**config.mk**
```make
export PLATFORM = ihp-sg13g2
export DESIGN_NAME = systolic_feeder
export DESIGN_NICKNAME = d
export VERILOG_FILES = /design/src/rtl/systolic_feeder.sv
export SDC_FILE = /design/constraint.sdc
export NUM_CORES = 1
export LEC_CHECK = 0
export ABC_AREA = 0
export BUFFER_PORTS_ARGS = -buffer_cell sg13g2_buf_4
export CAP_MARGIN = 20
export CORE_MARGIN = 22
export CORE_UTILIZATION = 30
export CTS_BUF_LIST = sg13g2_buf_16
export CTS_CLUSTER_DIAMETER = 40
export DETAILED_ROUTE_END_ITERATION = 6
export PLACE_DENSITY = 0.62
export SLEW_MARGIN = 0
export SYNTH_ARGS = -nofsm -noshare
export SYNTH_HDL_FRONTEND = slang
export SYNTH_SLANG_ARGS = --single-unit
```
**constraint.sdc**
```tcl
create_clock -name clk -period 1.3 [get_ports clk]
set_input_delay 0.26 -clock clk [delete_from_list [all_inputs] [get_ports clk]]
set_output_delay 0.26 -clock clk [all_outputs]
set_load 0.01 [all_outputs]
```
**src/rtl/systolic_feeder.sv**
```systemverilog
// rtl/systolic_feeder.sv - operand capture and skewed A/B stream feeder for a DIMxDIM systolic array
module systolic_feeder #(
    parameter int WIDTH       = 32,
    parameter int DIM         = 4,
    parameter int DRAIN_EXTRA = 1
) (
    input  logic             clk,
    input  logic             rst,
    input  logic             in_valid,
    output logic             in_ready,
    input  logic [WIDTH-1:0] a_mat [DIM][DIM],
    input  logic [WIDTH-1:0] b_mat [DIM][DIM],
    output logic             acc_clr,
    output logic [WIDTH-1:0] a_out [DIM],
    output logic [WIDTH-1:0] b_out [DIM],
    output logic             busy,
    output logic             done
);

    localparam int CW = $clog2(2 * DIM + DRAIN_EXTRA);
    localparam logic [CW-1:0] FEED_LAST  = CW'(2 * DIM - 2);
    // Drain spans DIM+DRAIN_EXTRA cycles so done lands in cycle 3*DIM+DRAIN_EXTRA+1 after the handshake.
    localparam logic [CW-1:0] DRAIN_LAST = CW'(DIM - 1 + DRAIN_EXTRA);

    typedef enum logic [2:0] {IDLE, CLEAR, FEED, DRAIN, DONE} state_t;

    state_t           state;
    logic [CW-1:0]    cnt;
    logic [WIDTH-1:0] a_reg [DIM][DIM];
    logic [WIDTH-1:0] b_reg [DIM][DIM];

    always_ff @(posedge clk) begin
        if (rst) begin
            state    <= IDLE;
            cnt      <= '0;
            in_ready <= 1'b1;
            busy     <= 1'b0;
            acc_clr  <= 1'b0;
            done     <= 1'b0;
        end else begin
            case (state)
                IDLE: begin
                    if (in_valid && in_ready) begin
                        a_reg    <= a_mat;
                        b_reg    <= b_mat;
                        state    <= CLEAR;
                        in_ready <= 1'b0;
                        busy     <= 1'b1;
                        acc_clr  <= 1'b1;
                    end
                end
                CLEAR: begin
                    state   <= FEED;
                    acc_clr <= 1'b0;
                    cnt     <= '0;
                end
                FEED: begin
                    if (cnt == FEED_LAST) begin
                        state <= DRAIN;
                        cnt   <= '0;
                    end else begin
                        cnt <= cnt + 1'b1;
                    end
                end
                DRAIN: begin
                    if (cnt == DRAIN_LAST) begin
                        state <= DONE;
                        done  <= 1'b1;
                        cnt   <= '0;
                    end else begin
                        cnt <= cnt + 1'b1;
                    end
                end
                DONE: begin
                    state    <= IDLE;
                    done     <= 1'b0;
                    busy     <= 1'b0;
                    in_ready <= 1'b1;
                end
                default: begin
                    state    <= IDLE;
                    cnt      <= '0;
                    in_ready <= 1'b1;
                    busy     <= 1'b0;
                    acc_clr  <= 1'b0;
                    done     <= 1'b0;
                end
            endcase
        end
    end

    // Row i carries A[i][k] and column j carries B[k][j] at feed step t = i+k (resp. j+k).
    always_comb begin
        for (int i = 0; i < DIM; i++) begin
            a_out[i] = '0;
            b_out[i] = '0;
        end
        if (state == FEED) begin
            for (int i = 0; i < DIM; i++) begin
                for (int k = 0; k < DIM; k++) begin
                    if (int'(cnt) == i + k) begin
                        a_out[i] = a_reg[i][k];
                        b_out[i] = b_reg[k][i];
                    end
                end
            end
        end
    end

endmodule

```
**Yosys cells after proc, flatten, opt, wreduce, memory -nomap -nowiden**

Index checks and enable logic that the tools add are counted.

- $add $sub $neg: 1
- Mux-type cells: 48
- Reductions and logical operators: 12
- Bitwise operators: 4
- Eq/ne operators: 15

Operators with widths:

| cell | count |
|---|---|
| two-way mux 32 bit | 32 |
| two-way mux 128 bit | 2 |
| equality test 4 x 3 -> 1 bit, second input constant | 4 |
| equality test 4 bit, second input constant | 3 |
| one-hot mux 3 bit (4 select lines) | 1 |
| one-hot mux 4 bit (3 select lines) | 1 |
| two-way mux 3 bit | 3 |
| OR reduction 3 bit | 3 |
| two-way mux 4 bit | 2 |
| one-hot mux 1 bit (2 select lines) | 4 |
| equality test 3 x 2 -> 1 bit, second input constant | 2 |
| inequality test 2 bit, second input constant | 3 |
| AND reduction 2 bit | 3 |
| AND reduction 3 bit | 2 |
| adder 4 x 1 -> 4 bit, second input constant | 1 |
| equality test 4 x 2 -> 1 bit, second input constant | 1 |
| logical NOT 4 bit | 1 |
| inverter 1 bit | 4 |
| equality test 3 x 1 -> 1 bit, second input constant | 1 |
| equality test 3 bit, second input constant | 1 |
| logical NOT 3 bit | 1 |
| two-way mux 1 bit | 3 |
| OR reduction 2 bit | 1 |
| logical AND 1 bit | 1 |

- Logic and storage cells: 118
- Flip-flop bits (word level): 1035
- Output and inout port bits: 260
- Bits of input ports: 1027

**Longest topological paths before layout**

Gate-level depths: netlist of run 1.

- Word-level depth: 6
- Depth in mapped cells: 10
- Gate-level depth less buffers: 4

**Least setup slack after synthesis of run 1**

OpenSTA, ideal clock, no wires.

- Path kind: in2reg
- Start point: input port rst
- End point: register a_reg[385] (netlist bit)
- Library setup time: 0.122 ns
- Arrival time: 1.117 ns
- Buffers on the path: 6
- Path slack: 0.062 ns
- Required time: 1.178 ns
- Stages on the path: 9
- Path through: buf_4 -> nor2_2 -> and4_1 -> buf_4 -> buf_16 -> buf_16 -> buf_16 -> buf_16 -> mux2_1

- Longest elaborated chain between the ends: 2

Ends and longest elaborated chain:

| item | line | text |
|---|---|---|
| start: declaration | 8 | `input logic rst,` |
| inverter 1 bit (no source line) | -- |  |
| AND reduction 3 bit (no source line) | -- |  |
| end signal: assignment | 44 | `a_reg <= a_mat;` |
| end: declaration | 29 | `logic [WIDTH-1:0] a_reg [DIM][DIM];` |

Every way passes these cells.
A chain may end at the register's enable or synchronous reset.

==> impl_metrics.toml, run 1 <==
[grt]
number_of_antenna_violations_at_the_first_check_in_global_routing = 10
grt_pass1_vias = 47240
grt_max_degree = 17
grt_pass1_wl_microns = 426000
global_route.overflow_total = 0
grt.total_usage_pct = 11.08

[synth]
synth.area.mux_share_pct = 24.67
synth.ff_latch_count = 1035
syn-mean-instance-area_sq_um = 24.42
synth_cell_types = 30
yosys.area.top_type = "dfrbpq_1"
synth.cell_area_sq_um = 89510
synth-compound-area-share_pct = 5.715
seq_area_frac_synth_pct = 56.65
post_synth_and_or_nand_nor_area_fraction_pct = 6.756
synth_top_area_share_pct = 56.65
post_synth_inst_count = 3666
post_synth_main_area_contributors = "dfrbpq_1 57%, mux2_1 25%, nand3b_1 3.6%, buf_8 3.0%, a221oi_1 2.1%"
synth_comb_area_leader = "multiplexers"
synth-warning-count = 1
yosys.area_share.xor_xnor_pct = 0.04865

[timing]
max_fanout_violation_count = 1
slew_viol_final = 0
finalWorstSetupSlack_ns = -0.7573
finalSetupTns_ns = -286.92
max_slew_margin_pct = 84.47
timing.fmax_mhz = 486.1
worst_pin_slew_ns = 0.3893
timing.clock.skew_ns = 0.01774
min_period_over_period_pct = 158.3
rsz0062_at_grt = "true"
total_count_of_hold_check_failures_in_the_final_report = 0
final-setup-viol-count = 1217
post-route-min-period_ns = 2.057

[routing]
drtAntennaViolNets = 0
wirelength_microns = 315500
route.layer.metal2.wl_microns = 160100
route.metal4.wl_microns = 14140
overall_via_count_from_detail_route = 44560
drt_pre_antenna_iters = 5
metal3_routed_wl_microns = 140500
routedWlPerCell_microns = 39.50
via_per_inst = 5.578
drc = 0
dr.first_iter.drc_count = 2888

[floorplanning]
core_region_area_sq_um = 297100
start_util_pct = 30.13
floorplan.die.width_microns = 590.2
floorplan.tapcells = 0
floorplan.die.height_microns = 590.2
die-area_sq_um = 348400
io_pins = 1287
rows = 144

[placement]
pre_cts_slack_ns = -0.5944
routabilityCongestion = 0.6533
dp_hpwl_microns = 234700
buffer_ports.inserted = 1286

[final_layout]
area_delta_synth_final_pct = 80.90
fin_nets = 8832
post_route_cells_drive_above_1_share_pct = 32.40

[power_and_ir_drop]
power.leakage_uw = 10.58
vdd_ir_drop_max_v = 0.02419
cellPowerDensity_nw_per_um2 = 820.0
post-layout-total-power_uw = 132800

[setup_path]
timing.critical_path.mode_cell = "buf_8"
critPathMaxStageDelay_ns = 0.22
critical_path_arrival_ns = 1.80
cp_num_buf_inv = 7
worst_path_max_delay_cell = "dfrbpq_2"
series_of_cell_instances_along_the_critical_path = "buf_4 > buf_16 > buf_8 > buf_8 > buf_8 > buf_2 > nand3b_1 > a21oi_2 > a221oi_1 > nor2_1 > buf_4"
crit_type = "register to output port"
timing.critical_path.fanout_max = 8
start_kind = "register"
rr_startpoint = "state[1]"
r2r_setup_slack_ns = -0.33
setup.worst_path.end_class = "output port"
cp_top_family = "buffers and inverters"
worst_ep_required_time_ns = 1.04
worst-r2r-cell-count = 11
worstReg2RegEnd = "b_reg[20]"

[clocking]
clk-insertion-delay-late_ns = 0.44
clk_path_buf_depth = 4
ctsHtreeMaxLevel = 6
tritoncts = "done"
clock_sink_count = 1035
numCtsBuffers = 341
clk_root_buffer_cell = "buf_16"
clk_pin_slew_ns = 0.02

[worst_hold_path]
holdCritPathClass = "register to register"
worst_min_path_start = "busy"
whs_path_depth = 2
timing.hold.worst_endpoint = "busy"

[run_status]
status = "finished, violations left"
failed_checks = "fanout limit, setup timing"

[run]
drv_cap = 0
==> kinds of logic (layout without fill, tap and decap cells) <==
kind of cell           count (synthesis)  count (layout)
AND/OR/NAND/NOR                      614             614
other                                  1            1040
multiplexers                        1217            1217
buffers and inverters                335            3619
AO/OA/AOI/OAI                        461             461
flip-flops                          1035            1035
XOR/XNOR                               3               3
==> power by group <==
group / switching, uW / internal (uW)
clock network: 15900 / 40900
logic: 5580 / 11200
registers: 3810 / 55400
==> worst max path at each step <==
stage           start         end  slack, ns  depth (start not counted)
2_1_floorplan     rst  a_reg[385]       0.06                          9
3_3_place_gp   cnt[2]   b_out[29]      -0.42                          9
3_5_place_dp   cnt[0]   a_out[95]      -0.59                          8
4_1_cts        cnt[1]   a_out[37]      -0.89                         10
5_1_grt        cnt[1]   a_out[41]      -1.02                         11
6_report       cnt[1]   a_out[41]      -0.76                         11
==> timing repair <==
item | CTS | global route
pin swaps | 161 | 243
endpoints found under the setup margin | 1244 | 1266
endpoints found under the hold margin | 1031 | 0
resized for setup | 395 | 359
setup buffers | 42 | 90
hold buffers | 1027 | 0
==> cells in the final DEF, fill, tap and decap left out <==
cell type | synthesis | final
nor4_2 | 1 | 1
a22oi_1 | 129 | 129
dlygate4sd3_1 | 0 | 1027
buf_2 | 89 | 115
nor3_2 | 0 | 1
tiehi | 1 | 1035
buf_16 | 15 | 492
and2_2 | 0 | 1
nand3b_1 | 257 | 257
dfrbpq_2 | 0 | 5
xnor2_1 | 2 | 2
a21oi_1 | 199 | 61
inv_1 | 4 | 42
nand2b_2 | 0 | 8
buf_8 | 115 | 315
nand3_1 | 4 | 4
and4_2 | 0 | 1
and2_1 | 3 | 2
nand2b_1 | 68 | 60
a221oi_1 | 128 | 128
buf_1 | 47 | 213
mux2_2 | 0 | 2
mux2_1 | 1217 | 1215
or2_1 | 1 | 1
inv_4 | 0 | 77
nand4_1 | 2 | 2
a21o_1 | 2 | 2
nor2_2 | 3 | 58
buf_4 | 65 | 1290
a21oi_2 | 0 | 138
nor2b_2 | 1 | 4
inv_2 | 0 | 48
nor2_1 | 199 | 144
antennanp | 0 | 5
dfrbpq_1 | 1035 | 1030
nor3_1 | 2 | 1
nand2_2 | 0 | 31
o21ai_1 | 3 | 3
xor2_1 | 1 | 1
nand2_1 | 69 | 38
==> worst min-delay path, cell delays in order, from the launching register on <==
cell,delay [ns]
dfrbpq_1,0.18
inv_1,0.03
a21oi_1,0.05
==> per-stage QoR <==
step / std cells / util [%] / area [sq um] / hold WS, ns
after floorplan: 4700 / - / 97010 / 0.2923
after global placement: 6311 / 40.28 / 119700 / 0.2870
after detailed placement: 6320 / 40.30 / 119700 / 0.2935
after CTS: 7907 / 53.13 / 157800 / 0.1764
after global routing: 7989 / 54.51 / 161900 / 0.1702
final: 7989 / 54.51 / 161900 / 0.2973
==> cells in the mapped netlist (all sizes together) <==
cell and instances:
xor2 1, nand2 69, tiehi 1, and2 3, nor3 2, o21ai 3
nor2b 4, buf 331, or2 1, inv 4, a21oi 199, nand2b 68
a221oi 128, mux2 1217, nor2 202, nor4 1, a22oi 129, nand3b 257
and4 1, nand3 4, dfrbpq 1035, a21o 2, xnor2 2, nand4 2
==> area by class of cell <==
cell class | count | area (sq um)
clock inverter | 163 | 1392
timing repair buffer | 3093 | 51550
sequential | 1035 | 50710
tie | 1035 | 7512
antenna | 5 | 27.22
clock buffer | 359 | 16280
multi-input combinational | 2295 | 34420
inverter | 4 | 23.59
fill | 14230 | 135100
==> per-layer routing <==
metal,share of wire [%],vias up,global-route usage (%)
Metal1,-,21760,-
Metal2,51,21310,26.17
Metal3,45,1449,18.07
Metal4,4.5,46,0.8206
Metal5,0.24,-,0.04264
Note: power is estimated with default switching activity, not from simulation.
==> inputs of run 2 (changes only) <==
- clock period: 1.3 -> 2.6 ns (I/O delays scaled with it)
==> run 2 against run 1 <==
The run ends with fanout limit unresolved. Total power is 53% lower. Critical path depth is 1 lower. Clock power is 53% lower. First-iteration DRC count is 36% lower. Non-clock buffer count is 1271 lower. Setup slack better by 1.0 ns. Cell area is 18% lower. Sequential cell count stayed put. Sequential share of layout area is 7.0 points higher. Via count is 17% lower. Hold slack worse by 0.050 ns. Clock-buffer cell count is 17 lower. Critical endpoint is now b_out[19]. Largest power group unchanged.
==> impl_metrics.toml, run 2 (synthesis gave the netlist of run 1 again) <==
[floorplanning]
io_pins = 1287
floorplan.tapcells = 0
core_region_area_sq_um = 297100
start_util_pct = 30.13
floorplan.die.width_microns = 590.2
rows = 144
floorplan.die.height_microns = 590.2
die-area_sq_um = 348400

[timing]
rsz0062_at_grt = "true"
max_fanout_violation_count = 1
timing.clock.skew_ns = 0.01630
final-setup-viol-count = 0
hold-worst-slack_ns = 0.2478
max_slew_margin_pct = 87.18
timing.fmax_mhz = 430.6
slew_viol_final = 0
total_count_of_hold_check_failures_in_the_final_report = 0
min_period_over_period_pct = 89.33
worst_pin_slew_ns = 0.3213
finalWorstSetupSlack_ns = 0.2775
post-route-min-period_ns = 2.322

[final_layout]
area_delta_synth_final_pct = 47.98
post-route-cell-area_sq_um = 132500
final_util_pct = 44.59
num_antenna_cells = 0
fin_nets = 7548
mostFrequentLayoutCell = "buf_4"
most-common-layout-cells = "1338 x buf_4, 1217 x mux2_1, 1035 x tiehi"
post_route_cells_drive_above_1_share_pct = 30.07

[setup_path]
timing.critical_path.fanout_max = 8
setup.worst_path.end_class = "output port"
worst-r2r-cell-count = 7
start_kind = "register"
worst_ep_required_time_ns = 2.08
crit_type = "register to output port"
critical_path_arrival_ns = 1.80

[placement]
buffer_ports.inserted = 1286
placedInstanceArea_sq_um = 114400
routabilityCongestion = 0.6409
dp_hpwl_microns = 231500
pre_cts_slack_ns = 0.09811

[clocking]
clk_root_buffer_cell = "buf_16"
cts_hold_repair.buffers = 0
tritoncts = "done"
numCtsBuffers = 328
clk-insertion-delay-late_ns = 0.45
clock_sink_count = 1035
ctsHtreeMaxLevel = 6
clk_path_buf_depth = 4
clk_pin_slew_ns = 0.02

[routing]
drt_pre_antenna_iters = 5
drtAntennaViolNets = 0
drc = 0
routedWlPerCell_microns = 41.29
via_per_inst = 5.518
dr.first_iter.drc_count = 1857
overall_via_count_from_detail_route = 36870
wirelength_microns = 275900

[worst_hold_path]
whs_path_depth = 2
holdCritPathClass = "primary input to register"

[run_status]
status = "finished, violations left"
failed_checks = "fanout limit"

[grt]
grt_pass1_wl_microns = 372100
number_of_antenna_violations_at_the_first_check_in_global_routing = 2
grt_pass1_vias = 41270
grt_max_degree = 17
grt.total_usage_pct = 9.858
global_route.overflow_total = 0

[power_and_ir_drop]
vdd_ir_drop_max_v = 0.01077
cellPowerDensity_nw_per_um2 = 472.5
power.leakage_uw = 11.55

[run]
drv_cap = 0
-- run 2: final timing paths --
path	from	to	slack [ns]
setup / recovery	cnt[2]	b_out[19]	0.28
hold / removal	rst	acc_clr	0.25
setup reg to reg	state[0]	b_reg[404]	0.81
hold reg to reg	busy	busy	0.29
-- run 2: metal layers --
layer   wire length, microns  global-route usage [%]  part of all wire, %
Metal2                134300                   21.64                   49
Metal4                  4302                  0.2981                  1.6
Metal5                  1298                  0.1696                 0.47
Metal3                136000                   17.64                   49
-- run 2: cell type report --
class,instances,area (sq um)
Fill cell,16770,164600
Sequential cell,1035,50710
Multi-Input combinational cell,2295,33560
Timing Repair Buffer,1822,23960
Clock buffer,342,15510
Tie cell,1035,7512
Clock inverter,148,1178
Inverter,4,23.59
-- run 2: repair_timing --
item,4_1_cts,5_1_grt
setup buffers,6,6
gates resized for setup,132,164
pin swaps,4,21
setup endpoints to repair,246,228
hold endpoints to repair,0,0
-- run 2: metrics by stage --
| stage | setup TNS [ns] | power (uW) | cells |
|---|---|---|---|
| after global placement | 0 | 35550 | 6178 |
| after detailed placement | 0 | 35690 | 6179 |
| final | 0 | 62590 | 6681 |
| after CTS | -0.04602 | 62650 | 6675 |
| after floorplan | 0 | 33360 | 4700 |
| after global routing | -0.06486 | 64310 | 6681 |
-- run 2: power by group --
part	switching [uW]	internal, uW
sequential	1770	27700
combinational	2070	4140
clock	7480	19400
total	11300	51300
-- run 2: worst max-delay path, stage by stage (launching register included) --
cell      delay (ns)
dfrbpq_2        0.26
buf_8           0.12
buf_4           0.12
buf_8           0.09
buf_2           0.11
buf_4           0.13
nand3b_1        0.08
a21oi_1         0.16
a221oi_1        0.09
nor2_2          0.10
buf_4           0.12
